[src/rtl/inta_sequencer_if.sv]
// Handshake/bus bundle between the interrupt sequencer and its surroundings.
// The aeoi_mode signal exists only when INTA_AEOI_EN is defined.
interface inta_sequencer_if;
  logic [7:0] irr;
  logic       inta_n;
  logic [4:0] icw2_vec;
  logic       eoi;
`ifdef INTA_AEOI_EN
  logic       aeoi_mode;
`endif
  logic       int_o;
  logic [7:0] isr;
  logic [7:0] irr_clr;
  logic [7:0] data_out;
  logic       data_oe;
  logic [2:0] cur_level;

  // Environment side: request register, control logic and CPU.
  modport master (
`ifdef INTA_AEOI_EN
    output aeoi_mode,
`endif
    output irr, inta_n, icw2_vec, eoi,
    input  int_o, isr, irr_clr, data_out, data_oe, cur_level
  );

  // Sequencer side.
  modport slave (
`ifdef INTA_AEOI_EN
    input  aeoi_mode,
`endif
    input  irr, inta_n, icw2_vec, eoi,
    output int_o, isr, irr_clr, data_out, data_oe, cur_level
  );
endinterface

[src/rtl/inta_sequencer.sv]
// 8-level priority resolver and two-pulse INTA vector sequencer.
// Optional auto-EOI is enabled by defining INTA_AEOI_EN (adds aeoi_mode).
module inta_sequencer (
  input  logic             clk,
  input  logic             rst_n,
  inta_sequencer_if.slave  bus
);

  typedef enum logic [1:0] {
    S_IDLE = 2'd0,
    S_REQ  = 2'd1,
    S_ACK1 = 2'd2,
    S_ACK2 = 2'd3
  } state_t;

  state_t     state_q, state_nx;
  logic       inta_q;
  logic       int_q, int_nx;
  logic [7:0] isr_q, isr_nx;
  logic [7:0] irr_clr_q, irr_clr_nx;
  logic [7:0] dout_q, dout_nx;
  logic       doe_q, doe_nx;
  logic [2:0] lvl_q, lvl_nx;
  logic       spur_q, spur_nx;

  logic       inta_fall, inta_rise;
  logic [7:0] isr_cum;
  logic [7:0] elig;
  logic       any_elig;
  logic [2:0] hi_lvl;
  logic [7:0] isr_top;
  logic [7:0] isr_set, isr_aeoi_clr;
  logic       aeoi_on;

`ifdef INTA_AEOI_EN
  assign aeoi_on = bus.aeoi_mode;
`else
  assign aeoi_on = 1'b0;
`endif

  assign inta_fall = inta_q & ~bus.inta_n;
  assign inta_rise = ~inta_q & bus.inta_n;

  // isr_cum[i] is set when any isr bit of equal or higher priority is set,
  // which blocks request i; isr_top isolates the highest-priority isr bit.
  always_comb begin
    isr_cum[0] = isr_q[0];
    for (int i = 1; i < 8; i++) isr_cum[i] = isr_cum[i-1] | isr_q[i];
  end

  assign elig     = bus.irr & ~isr_cum;
  assign any_elig = |elig;
  assign isr_top  = isr_q & ~{isr_cum[6:0], 1'b0};

  always_comb begin
    hi_lvl = 3'd0;
    for (int i = 7; i >= 0; i--) begin
      if (elig[i]) hi_lvl = 3'(i);
    end
  end

  // NOTE: every output of this block gets a default before the case so no
  // path leaves a variable unassigned, which would otherwise infer a latch.
  always_comb begin
    state_nx     = state_q;
    int_nx       = int_q;
    lvl_nx       = lvl_q;
    spur_nx      = spur_q;
    irr_clr_nx   = 8'h00;
    dout_nx      = dout_q;
    doe_nx       = doe_q;
    isr_set      = 8'h00;
    isr_aeoi_clr = 8'h00;

    unique case (state_q)
      S_IDLE: begin
        if (any_elig) begin
          state_nx = S_REQ;
          int_nx   = 1'b1;
          lvl_nx   = hi_lvl;
        end
      end

      S_REQ: begin
        if (inta_fall) begin
          state_nx = S_ACK1;
          if (any_elig) begin
            lvl_nx     = hi_lvl;
            isr_set    = 8'h01 << hi_lvl;
            irr_clr_nx = 8'h01 << hi_lvl;
            spur_nx    = 1'b0;
          end else begin
            lvl_nx  = 3'd7;
            spur_nx = 1'b1;
          end
        end else if (any_elig) begin
          lvl_nx = hi_lvl;
        end
      end

      S_ACK1: begin
        if (inta_rise) state_nx = S_ACK2;
      end

      S_ACK2: begin
        // doe_q distinguishes waiting for the second pulse from driving it.
        if (!doe_q && inta_fall) begin
          doe_nx  = 1'b1;
          dout_nx = {bus.icw2_vec, lvl_q};
          int_nx  = 1'b0;
        end else if (doe_q && inta_rise) begin
          doe_nx   = 1'b0;
          dout_nx  = 8'h00;
          state_nx = S_IDLE;
          if (aeoi_on && !spur_q) isr_aeoi_clr = 8'h01 << lvl_q;
        end
      end

      default: state_nx = S_IDLE;
    endcase

    // EOI acts on the pre-set isr value, so a same-cycle set survives.
    isr_nx = (isr_q & ~(bus.eoi ? isr_top : 8'h00) & ~isr_aeoi_clr) | isr_set;
  end

  // NOTE: state registers use non-blocking assignments so every flop samples
  // pre-edge values regardless of statement order.
  always_ff @(posedge clk or negedge rst_n) begin
    if (!rst_n) begin
      state_q   <= S_IDLE;
      inta_q    <= 1'b1;
      int_q     <= 1'b0;
      isr_q     <= 8'h00;
      irr_clr_q <= 8'h00;
      dout_q    <= 8'h00;
      doe_q     <= 1'b0;
      lvl_q     <= 3'd0;
      spur_q    <= 1'b0;
    end else begin
      state_q   <= state_nx;
      inta_q    <= bus.inta_n;
      int_q     <= int_nx;
      isr_q     <= isr_nx;
      irr_clr_q <= irr_clr_nx;
      dout_q    <= dout_nx;
      doe_q     <= doe_nx;
      lvl_q     <= lvl_nx;
      spur_q    <= spur_nx;
    end
  end

  assign bus.int_o     = int_q;
  assign bus.isr       = isr_q;
  assign bus.irr_clr   = irr_clr_q;
  assign bus.data_out  = dout_q;
  assign bus.data_oe   = doe_q;
  assign bus.cur_level = lvl_q;

  a_irr_clr_onehot: assert property (@(posedge clk) disable iff (!rst_n)
    $onehot0(irr_clr_q));
  a_oe_only_ack2: assert property (@(posedge clk) disable iff (!rst_n)
    doe_q |-> (state_q == S_ACK2));

endmodule

[src/flat_wrapper.sv]
// flat-port wrapper written by rule: the top's interface ports become plain ports
module inta_sequencer_flat 
  (clk, rst_n, bus_irr, bus_inta_n, bus_icw2_vec, bus_eoi, bus_int_o, bus_isr, bus_irr_clr, bus_data_out, bus_data_oe, bus_cur_level);
  inta_sequencer_if bus_i ();
  input  logic clk;
  input  logic rst_n;
  input wire logic [$bits(bus_i.irr)-1:0] bus_irr;
  input wire logic [$bits(bus_i.inta_n)-1:0] bus_inta_n;
  input wire logic [$bits(bus_i.icw2_vec)-1:0] bus_icw2_vec;
  input wire logic [$bits(bus_i.eoi)-1:0] bus_eoi;
  output wire logic [$bits(bus_i.int_o)-1:0] bus_int_o;
  output wire logic [$bits(bus_i.isr)-1:0] bus_isr;
  output wire logic [$bits(bus_i.irr_clr)-1:0] bus_irr_clr;
  output wire logic [$bits(bus_i.data_out)-1:0] bus_data_out;
  output wire logic [$bits(bus_i.data_oe)-1:0] bus_data_oe;
  output wire logic [$bits(bus_i.cur_level)-1:0] bus_cur_level;
  assign bus_i.irr = bus_irr;
  assign bus_i.inta_n = bus_inta_n;
  assign bus_i.icw2_vec = bus_icw2_vec;
  assign bus_i.eoi = bus_eoi;
  assign bus_int_o = bus_i.int_o;
  assign bus_isr = bus_i.isr;
  assign bus_irr_clr = bus_i.irr_clr;
  assign bus_data_out = bus_i.data_out;
  assign bus_data_oe = bus_i.data_oe;
  assign bus_cur_level = bus_i.cur_level;
  inta_sequencer u_core (.clk(clk), .rst_n(rst_n), .bus(bus_i));
endmodule
[config.mk]
export PLATFORM = asap7
export DESIGN_NAME = inta_sequencer_flat
export DESIGN_NICKNAME = d
export VERILOG_FILES = /design/src/rtl/inta_sequencer_if.sv /design/src/rtl/inta_sequencer.sv /design/src/flat_wrapper.sv
export SDC_FILE = /design/constraint.sdc
export NUM_CORES = 1
export LEC_CHECK = 0
export BUFFER_PORTS_ARGS = -buffer_cell BUFx4_ASAP7_75t_R
export CAP_MARGIN = 20
export CORE_MARGIN = 0.5
export CORE_UTILIZATION = 47
export CORNER = BC
export CTS_BUF_LIST = BUFx16f_ASAP7_75t_R
export CTS_CLUSTER_DIAMETER = 30
export DETAILED_ROUTE_END_ITERATION = 8
export PLACE_DENSITY_LB_ADDON = 0.08
export SKIP_LAST_GASP = 1
export SLEW_MARGIN = 20
export SYNTH_ARGS = -nofsm -noshare
export SYNTH_HDL_FRONTEND = slang
export SYNTH_SLANG_ARGS = --single-unit
[constraint.sdc]
# times in ps, capacitances in fF
create_clock -name clk -period 325 [get_ports clk]
set_input_delay 0 -clock clk [delete_from_list [all_inputs] [get_ports clk]]
set_output_delay 0 -clock clk [all_outputs]
set_load 1 [all_outputs]
Word level (Yosys, flattened, before mapping):

Index checks and enable logic that the tools add are counted.

* logic and storage cells: 76
* input port bits: 17
* register bits after elaboration: 32
* output and inout bits: 29

* shifts and indexed selects: 1
* bitwise logic cells: 18
* reduce and logical (&&, ||, !) cells: 11
* muxes and demuxes: 29
* equal/unequal tests: 9

Operators by type and width (count)
* 8-bit 2-to-1 mux: 6
* 3-bit 2-to-1 mux: 11
* 8-bit bitwise AND: 3
* 8-bit inverter: 3
* 2-bit 2-to-1 mux: 5
* 2-bit by 1-bit != test with 1-bit output, second input constant: 5
* 8-bit bitwise OR: 1
* 2-bit case mux with 4 select lines: 1
* 8-bit OR reduction: 1
* 1-bit by 3-bit left shift with 8-bit output, first input constant: 1
* 1-bit bitwise OR: 7
* 3-bit case mux with 2 select lines: 1
* 2-bit nonzero test: 3
* 5-bit AND reduction: 1
* 2-bit equality test, second input constant: 2
* 1-bit 2-to-1 mux: 4
* 3-bit AND reduction: 1
* 1-bit bitwise AND: 2
* 2-bit by 1-bit equality test with 1-bit output, second input constant: 1
* 1-bit logical AND: 2
* 2-bit zero test: 1
* 2-bit != test, second input constant: 1
* 1-bit inverter: 2
* 1-bit case mux with 2 select lines: 1
* other kinds (2): 2

Depth between registers and ports, before layout:

Gate-level depths: netlist (run 1).

* depth in word-level cells: 22
* mapped depth: 6
* gate-level depth less buffers: 5

Worst setup path before layout (run 1):

OpenSTA, ideal clock, no wires.

* path type: register to register
* start: register u_core.isr_q[0], in the netlist u_core.bus.isr[0]
* end: register u_core.irr_clr_q[3], in the netlist u_core.bus.irr_clr[3]
* arrival time: 171.2 ps
* period minus slack after synthesis: 186.2 ps
* stages on the path, launching flop included: 7
* library setup time: 14.9 ps
* required time: 310.1 ps
* slack: 138.8 ps
* buffers on the path: 1
* cells stage by stage: DFFASRHQNx1 -> BUFx6f -> AND5x2 -> AND3x1 -> AO21x2 -> AND2x4 -> AND4x2

* longest elaborated chain between the ends: 21
* elaborated cells on any way between the ends: 22
* classes of those cells: shift: 1; mux: 11; bitwise: 9; reduce/logical: 1

Ends and longest elaborated chain
* start, declared: line inta_sequencer.sv:19 `logic [7:0] isr_q, isr_nx;`
* start signal, assigned: line inta_sequencer.sv:143 `isr_q <= isr_nx;`
* 1-bit bitwise OR (7 in series): line inta_sequencer.sv:48 `for (int i = 1; i < 8; i++) isr_cum[i] = isr_cum[i-1] | isr_q[i];`
* 8-bit inverter *: line inta_sequencer.sv:51 `assign elig = bus.irr & ~isr_cum;`
* 8-bit bitwise AND *: line inta_sequencer.sv:51
* 3-bit 2-to-1 mux (8 in series): line inta_sequencer.sv:58 `if (elig[i]) hi_lvl = 3'(i);`
* 1-bit by 3-bit left shift with 8-bit output: line inta_sequencer.sv:90 `irr_clr_nx = 8'h01 << hi_lvl;`
* 8-bit 2-to-1 mux *: line inta_sequencer.sv:87 `if (any_elig) begin`
* 8-bit 2-to-1 mux *: line inta_sequencer.sv:85 `if (inta_fall) begin`
* 8-bit 2-to-1 mux *: line inta_sequencer.sv:75 `unique case (state_q)`
* via u_core.irr_clr_nx[3]: line inta_sequencer.sv:20 `logic [7:0] irr_clr_q, irr_clr_nx;`
* end signal, assigned: line inta_sequencer.sv:144 `irr_clr_q <= irr_clr_nx;`
* end, declared: line inta_sequencer.sv:20

Mark *: on every way through the listed nets, which the timed path passes. The rest lies on a longest branch.
A chain may end at the register's enable or synchronous reset.

Worst setup path in the final report (run 1):

Ends and elaborated chain as after synthesis.

==> out/results.tsv, run 1 <==
stage	metric	value	unit
detailed_routing	wl_per_cell	1.34	um
power	pwr-share-clk	0.320	
cells_and_area	layout-drive-gt1-share	0.351	
timing	min_period_over_period	0.626	
worst_hold_path	hold_start	bus_icw2_vec[4]	
detailed_routing	drcViolationCount	0	
worst_hold_path	hold_class	in -> reg	
timing	fin_skew	2.11	ps
clock_tree	cts-htree-levels	2	
power	intPower	0.448	mW
clock_tree	cts.path.max_buffers	2	
worst_setup_path	reg2reg_depth	5	
global_routing	grt_pass1_wl	701	um
placed_design	dp_hpwl	318	um
cells_and_area	most-common-layout-cells	BUFx4, INVx1, DFFASRHQNx1, TIEHIx1, AND3x1	
detailed_routing	dr.pass1.iters	4	
detailed_routing	wl_m2	166	um
detailed_routing	avgViaCountPerCell	5.77	
timing	relSlewSlack	0.685	
global_routing	grt_usage	0.0822	
logic_synthesis	postSynthCellCount	169	
clock_tree	tritoncts	done	
clock_tree	clkTransAtPathRegs	8	ps
cells_and_area	stdcell_count	311	
placed_design	gp_congestion	0.535	
power	netSwitchingPower	0.208	mW
power	swShare	0.317	
clock_tree	clock_latency	31	ps
logic_synthesis	async_flop_share	1.00	
power	comb_power_share	0.388	
floorplanning	dieWidth	8.17	um
timing	setup_viol	0	
timing	setup_tns	0	ps
logic_synthesis	synth-compound-area-share	0.216	
detailed_routing	drt_wl_total	417	um
logic_synthesis	synth_area_per_cell	0.143	um2
worst_setup_path	max_stage_delay	65	ps
floorplanning	die_y	8.17	um
worst_setup_path	path_class	reg -> reg	
logic_synthesis	synth-seq-cells	32	
power	peakVddDrop	6.59	mV
floorplanning	start_util	0.486	
flow_run	maxCapViolCount	0	
global_routing	grt_max_degree	33	
worst_setup_path	worstSetupEndpointType	register	
worst_hold_path	hold_end	u_core.bus.data_out[7]	
cells_and_area	fin_area	33.7	um2
clock_tree	cts-root-buf	BUFx16f	
placed_design	portBuffers	45	
floorplanning	rows	26	
placed_design	placed_area	31.2	um2
cells_and_area	antenna_cells	0	
worst_setup_path	r2r-end	u_core.bus.irr_clr[3]	
detailed_routing	m3_length	197	um
detailed_routing	first_iter_violations	29	
power	powerDensity	19400	mW/mm2
detailed_routing	ant_nets	0	
cells_and_area	area_growth	39.8	%
floorplanning	die-area	66.7	um2
timing	min_period	203	ps
worst_setup_path	critical_path.cell_chain	AND5x2 > AND3x1 > AO21x2 > AND2x4 > AND4x2	
detailed_routing	vias	1793	
floorplanning	coreArea	49.7	um2
worst_setup_path	r2r_slack	122	ps
clock_tree	clock_sinks	32	
clock_tree	cts-resized-gates	0	
worst_setup_path	worst-endpoint-arrival	220	ps
logic_synthesis	synth-simple-area-share	0.191	
logic_synthesis	synth_warnings	1	
timing	rsz0062_at_grt	false	
timing	drv_slew	0	
floorplanning	io_pins	46	
power	seq_power_share	0.292	
logic_synthesis	yosysSeqAreaShare	0.503	
timing	fmax	4920	MHz
cells_and_area	layout.nets	275	
cells_and_area	layout_commonest_cell	BUFx4	
worst_setup_path	critPathRequiredTime	341	ps
logic_synthesis	synth_fa_ha_area_frac	0	
worst_setup_path	r2r_start	u_core.bus.isr[0]	
worst_setup_path	critPathLaunchType	register	
clock_tree	cts_buffers	5	
worst_hold_path	hold_depth	3	
global_routing	overflow	0	
detailed_routing	dr_wl_m4	38	um
power	leakagePower	16.9	nW
placed_design	place_inst	293	
global_routing	grt_pass1_vias	1590	
run_status	outcome	finished, final reports clean	
worst_setup_path	worstPathMaxFanout	10	
worst_setup_path	crit_slowest_cell	DFFASRHQNx1	
logic_synthesis	synth_xor_xnor_area_share	0	
logic_synthesis	synth_comb_area_leader	compound AO/OA/AOI/OAI gates	
timing	final-hold-violation-count	0	
logic_synthesis	synthFlopType	DFFASRHQNx1	
timing	tightestPinTransition	101	ps
logic_synthesis	synth.distinct_cells	31	
logic_synthesis	synth_area	24.1	um2
-- registers in the layout, indices dropped and copies added, names as in the netlist --
signal	cells
u_core.bus.cur_level	3
u_core.bus.data_oe	1
u_core.bus.data_out	8
u_core.bus.int_o	1
u_core.bus.irr_clr	8
u_core.bus.isr	8
u_core.inta_q	1
u_core.state_q	2
-- per-stage QoR --
step	utilization	setup WS, ps	power [mW]	hold slack, ps
2_1_floorplan	-	139	0.371	-25.8
5_1_grt	0.679	118	0.677	1.22
6_report	0.679	122	0.655	1.72
4_1_cts	0.679	124	0.659	1.30
3_3_place_gp	0.629	126	0.445	9.58
3_5_place_dp	0.629	125	0.445	9.50
-- worst max-delay path by stage --
| stage | from | to | slack (ps) | cells past startpoint |
|---|---|---|---|---|
| final | u_core.bus.isr[0] | u_core.bus.irr_clr[3] | 122 | 5 |
| after global routing | u_core.bus.isr[0] | u_core.bus.cur_level[1] | 118 | 5 |
| after CTS | u_core.bus.isr[0] | u_core.bus.irr_clr[3] | 124 | 5 |
| after detailed placement | u_core.bus.isr[0] | u_core.bus.irr_clr[3] | 125 | 5 |
| after global placement | u_core.bus.isr[0] | u_core.bus.irr_clr[3] | 126 | 5 |
| after floorplan | u_core.bus.isr[0] | u_core.bus.irr_clr[3] | 139 | 6 |
-- critical path: cells and delay by family (launching register included) --
kind	cells	cell delay [ps]
simple gates	4	103
flops	1	65
compound gates	1	20
-- power by group through the flow --
stage	Combinational, mW	Clock, mW	Sequential, mW
finish	0.254	0.209	0.192
global route	0.265	0.218	0.194
CTS	0.256	0.212	0.192
detailed placement	0.252	0	0.193
global placement	0.252	0	0.193
floorplan	0.188	0	0.183
-- cell families (layout without fill, tap and decap cells) --
| family | after synthesis | count (layout) |
|---|---|---|
| other | 1 | 32 |
| AND/OR/NAND/NOR | 47 | 47 |
| flip-flops | 32 | 32 |
| buffers and inverters | 44 | 103 |
| AO/OA/AOI/OAI | 45 | 45 |
-- timing repair --
item / CTS / global route
setup buffers: 0 / 0
hold endpoints to repair: 43 / 0
hold buffers: 10 / 0
-- routing by layer --
| metal | track usage | up-vias | part of all wire |
|---|---|---|---|
| M1 | - | 710 | - |
| M2 | 0.190 | 948 | 0.40 |
| M3 | 0.157 | 111 | 0.47 |
| M4 | 0.0329 | 24 | 0.091 |
| M5 | 0.0260 | 0 | 0.036 |
| M6 | 0 | 0 | 0 |
| M7 | 0 | - | 0 |
-- synthesized netlist by cell type (3+ instances only) --
library cell | count | share of area
AND2x2 | 7 | 0.025
AND3x1 | 14 | 0.051
AO21x1 | 11 | 0.040
AO22x1 | 9 | 0.049
AO32x1 | 6 | 0.029
DFFASRHQNx1 | 32 | 0.50
INVx1 | 40 | 0.073
NAND2x1 | 8 | 0.029
NOR2x1 | 6 | 0.022
OA211x2 | 3 | 0.015
OA21x2 | 6 | 0.025
OR3x1 | 3 | 0.011
-- layout make-up --
type	instances	area (um2)
fill	286	15.9
sequential	32	12.1
multi-input combinational	92	9.83
timing repair buffer	55	5.32
inverter	40	1.75
clock buffer	5	1.60
tap	52	1.52
tie	32	1.40
clock inverter	3	0.190
(Power assumes the default switching activity.)
==> run 2: changes to the inputs <==
--- a/config.mk
+++ b/config.mk
@@ -5,6 +5,7 @@
 export SDC_FILE = /design/constraint.sdc
 export NUM_CORES = 1
 export LEC_CHECK = 0
+export ABC_AREA = 1
 export BUFFER_PORTS_ARGS = -buffer_cell BUFx4_ASAP7_75t_R
 export CAP_MARGIN = 20
 export CORE_MARGIN = 0.5
==> constraint.sdc (replaced) <==
# times in ps, capacitances in fF
create_clock -name clk -period 180 [get_ports clk]
set_input_delay 0 -clock clk [delete_from_list [all_inputs] [get_ports clk]]
set_output_delay 0 -clock clk [all_outputs]
set_load 1 [all_outputs]
==> out/results.tsv, run 2 <==
stage	metric	value	unit
run_status	outcome	finished with violations	
run_status	violations	setup timing	
worst_setup_path	r2r_slack	-28	ps
logic_synthesis	ys_top_cells_by_area	DFFASRHQNx1, OAI21x1, INVx1, NOR2x1, AO22x1	
detailed_routing	first_iter_violations	50	
worst_hold_path	hold_end	u_core.bus.data_out[6]	
timing	setup_slack	-28.4	ps
logic_synthesis	yosysSeqAreaShare	0.463	
worst_setup_path	critical_path.cell_chain	BUFx6f > NAND3x2 > NOR3x2 > NAND3x1 > NAND2x1 > OAI21x1 > NAND2x2 > INVx3 > OAI21x1 > OAI21x1	
detailed_routing	ant_nets	0	
detailed_routing	wl_m2	180	um
timing	final-hold-violation-count	0	
cells_and_area	most-common-layout-cells	BUFx4, INVx1, DFFASRHQNx1, TIEHIx1, OAI21x1	
logic_synthesis	synth-seq-cells	32	
clock_tree	cts_buffers	5	
floorplanning	rows	27	
logic_synthesis	synth_comb_area_leader	compound AO/OA/AOI/OAI gates	
logic_synthesis	netlist_top_cells_count	INVx1, DFFASRHQNx1, OAI21x1, NOR2x1, AO21x1	
placed_design	dp_worst_setup_slack	-31.0	ps
detailed_routing	drt_wl_total	470	um
global_routing	grt_pass1_vias	1833	
cells_and_area	area_growth	47.1	%
worst_setup_path	critPathLaunchType	register	
worst_setup_path	critical_path.most_common_cell	OAI21x1	
global_routing	overflow	0	
logic_synthesis	synthFlopType	DFFASRHQNx1	
power	leakagePower	21.1	nW
logic_synthesis	async_flop_share	1.00	
worst_setup_path	worst-endpoint-arrival	225	ps
worst_setup_path	r2r-end	u_core.bus.isr[6]	
logic_synthesis	synth_area	26.2	um2
global_routing	grt_max_degree	32	
logic_synthesis	synth_xor_xnor_area_share	0	
cells_and_area	antenna_cells	0	
detailed_routing	dr.pass1.iters	2	
logic_synthesis	synth_top_area_frac	0.463	
clock_tree	cts.path.max_buffers	2	
placed_design	dp_hpwl	363	um
logic_synthesis	synth-compound-area-share	0.215	
floorplanning	die-area	71.7	um2
cells_and_area	stdcell_count	354	
timing	drv_slew	0	
power	powerDensity	40200	mW/mm2
worst_setup_path	crit_slowest_cell	DFFASRHQNx1	
timing	min_period	208	ps
clock_tree	clkTransAtPathRegs	7	ps
detailed_routing	m3_length	234	um
logic_synthesis	synth.distinct_cells	27	
timing	hold_slack	0.852	ps
clock_tree	cts-htree-levels	2	
cells_and_area	layout.nets	317	
placed_design	gp_congestion	0.524	
timing	tightestPinTransition	113	ps
floorplanning	coreArea	53.9	um2
cells_and_area	seqCellArea	12.1	um2
worst_hold_path	hold_class	in -> reg	
detailed_routing	dr_wl_m4	37	um
worst_setup_path	path_class	reg -> reg	
placed_design	portBuffers	45	
timing	setup_viol	21	
detailed_routing	vias	1945	
logic_synthesis	synth_area_per_cell	0.141	um2
timing	fin_skew	2.51	ps
logic_synthesis	synth_warnings	1	
timing	fmax	4800	MHz
floorplanning	die_y	8.47	um
floorplanning	start_util	0.486	
timing	relSlewSlack	0.646	
timing	rsz0062_at_grt	true	
clock_tree	cts-root-buf	BUFx16f	
cells_and_area	layout_commonest_cell	BUFx4	
global_routing	grt_pass1_wl	793	um
cells_and_area	layout-drive-gt1-share	0.393	
logic_synthesis	synth-simple-area-share	0.215	
clock_tree	clock_sinks	32	
worst_hold_path	hold_start	bus_icw2_vec[3]	
logic_synthesis	yosysMostFrequentCell	INVx1	
power	peakVddDrop	9.47	mV
worst_setup_path	worstSetupEndpointType	register	
floorplanning	dieWidth	8.47	um
timing	min_period_over_period	1.16	
worst_setup_path	worstPathMaxFanout	4	
flow_run	maxCapViolCount	0	
worst_hold_path	hold_depth	3	
clock_tree	tritoncts	done	
placed_design	place_inst	328	
logic_synthesis	synth_fa_ha_area_frac	0	
cells_and_area	multiInputGateArea	11.5	um2
worst_setup_path	reg2reg_depth	10	
cells_and_area	fillers	300	
worst_setup_path	max_stage_delay	41	ps
logic_synthesis	postSynthCellCount	186	
worst_setup_path	r2r_start	u_core.bus.isr[1]	
detailed_routing	drcViolationCount	0	
worst_setup_path	startpoint	u_core.bus.isr[1]	
detailed_routing	avgViaCountPerCell	5.49	
detailed_routing	wl_per_cell	1.33	um
clock_tree	clock_latency	31	ps
floorplanning	io_pins	46	
global_routing	grt_usage	0.0914	
worst_setup_path	critPathRequiredTime	197	ps
logic_synthesis	yosysTopAreaCell	DFFASRHQNx1	
==> run 2: changes by cell type in the layout (fill, tap and decap cells not counted), moves of 5 or more <==
cell     before  now
AND3x1       14    4
AO32x1        6    1
AOI21x1       1    7
BUFx3         0   14
BUFx6f        0    6
INVx2         2   10
NOR2x1        6   14
OAI21x1       2   17
==> run 2: worst max-delay path by stage <==
| stage | depth (start not counted) | to | slack (ps) |
|---|---|---|---|
| floorplan | 9 | u_core.bus.isr[2] | -32 |
| global placement | 9 | u_core.bus.isr[6] | -27 |
| detailed placement | 9 | u_core.bus.isr[6] | -31 |
| CTS | 10 | u_core.bus.isr[0] | -27 |
| global route | 10 | u_core.bus.isr[4] | -38 |
| finish | 10 | u_core.bus.isr[6] | -28 |
==> run 2: cell families after synthesis <==
| logic type | after synthesis |
|---|---|
| AND/OR/NAND/NOR | 47 |
| AO/OA/AOI/OAI | 50 |
| other | 1 |
| buffers and inverters | 56 |
| flip-flops | 32 |
==> run 2: cell type report <==
cell class | instances | area share
clock buffer | 5 | 0.0416
clock inverter | 2 | 0.00303
inverter | 53 | 0.0647
multi-input combinational | 97 | 0.299
sequential | 32 | 0.315
tap | 54 | 0.0408
tie | 32 | 0.0363
timing repair buffer | 79 | 0.200
==> run 2: timing repair <==
item	4_1_cts	5_1_grt
hold buffers	14	0
endpoints found under the hold margin	43	0
pin swaps	4	4
setup buffers	4	1
endpoints found under the setup margin	21	21
gates resized for setup	2	0
==> run 2: per-layer routing <==
layer | track usage | share of wire | up-vias
M7 | 0 | 0 | -
M5 | 0.0334 | 0.038 | 0
M6 | 0 | 0 | 0
M2 | 0.215 | 0.38 | 1038
M1 | - | - | 768
M4 | 0.0247 | 0.079 | 35
M3 | 0.177 | 0.50 | 104
==> run 2: through the flow <==
step,utilization,power [mW],setup TNS (ps),area [um2]
3_5_place_dp,0.653,1.14,-500,35.2
3_3_place_gp,0.653,1.13,-461,35.2
4_1_cts,0.713,1.55,-459,38.5
2_1_floorplan,-,0.896,-524,27.7
5_1_grt,0.715,1.60,-633,38.5
6_report,0.715,1.55,-469,38.5
==> run 2: worst max-delay path, delay by kind of cell (launching register included) <==
kind / cells / cell delay (ps)
AO/OA/AOI/OAI: 3 / 45
flip-flops: 1 / 41
buffers and inverters: 2 / 28
AND/OR/NAND/NOR: 5 / 76
==> run 2: report_power, final <==
part	internal, mW	leakage, nW	switching [mW]	total, mW
Combinational	0.389	16.0	0.437	0.826
Clock	0.255	1.70	0.116	0.372
Sequential	0.312	3.40	0.0395	0.351
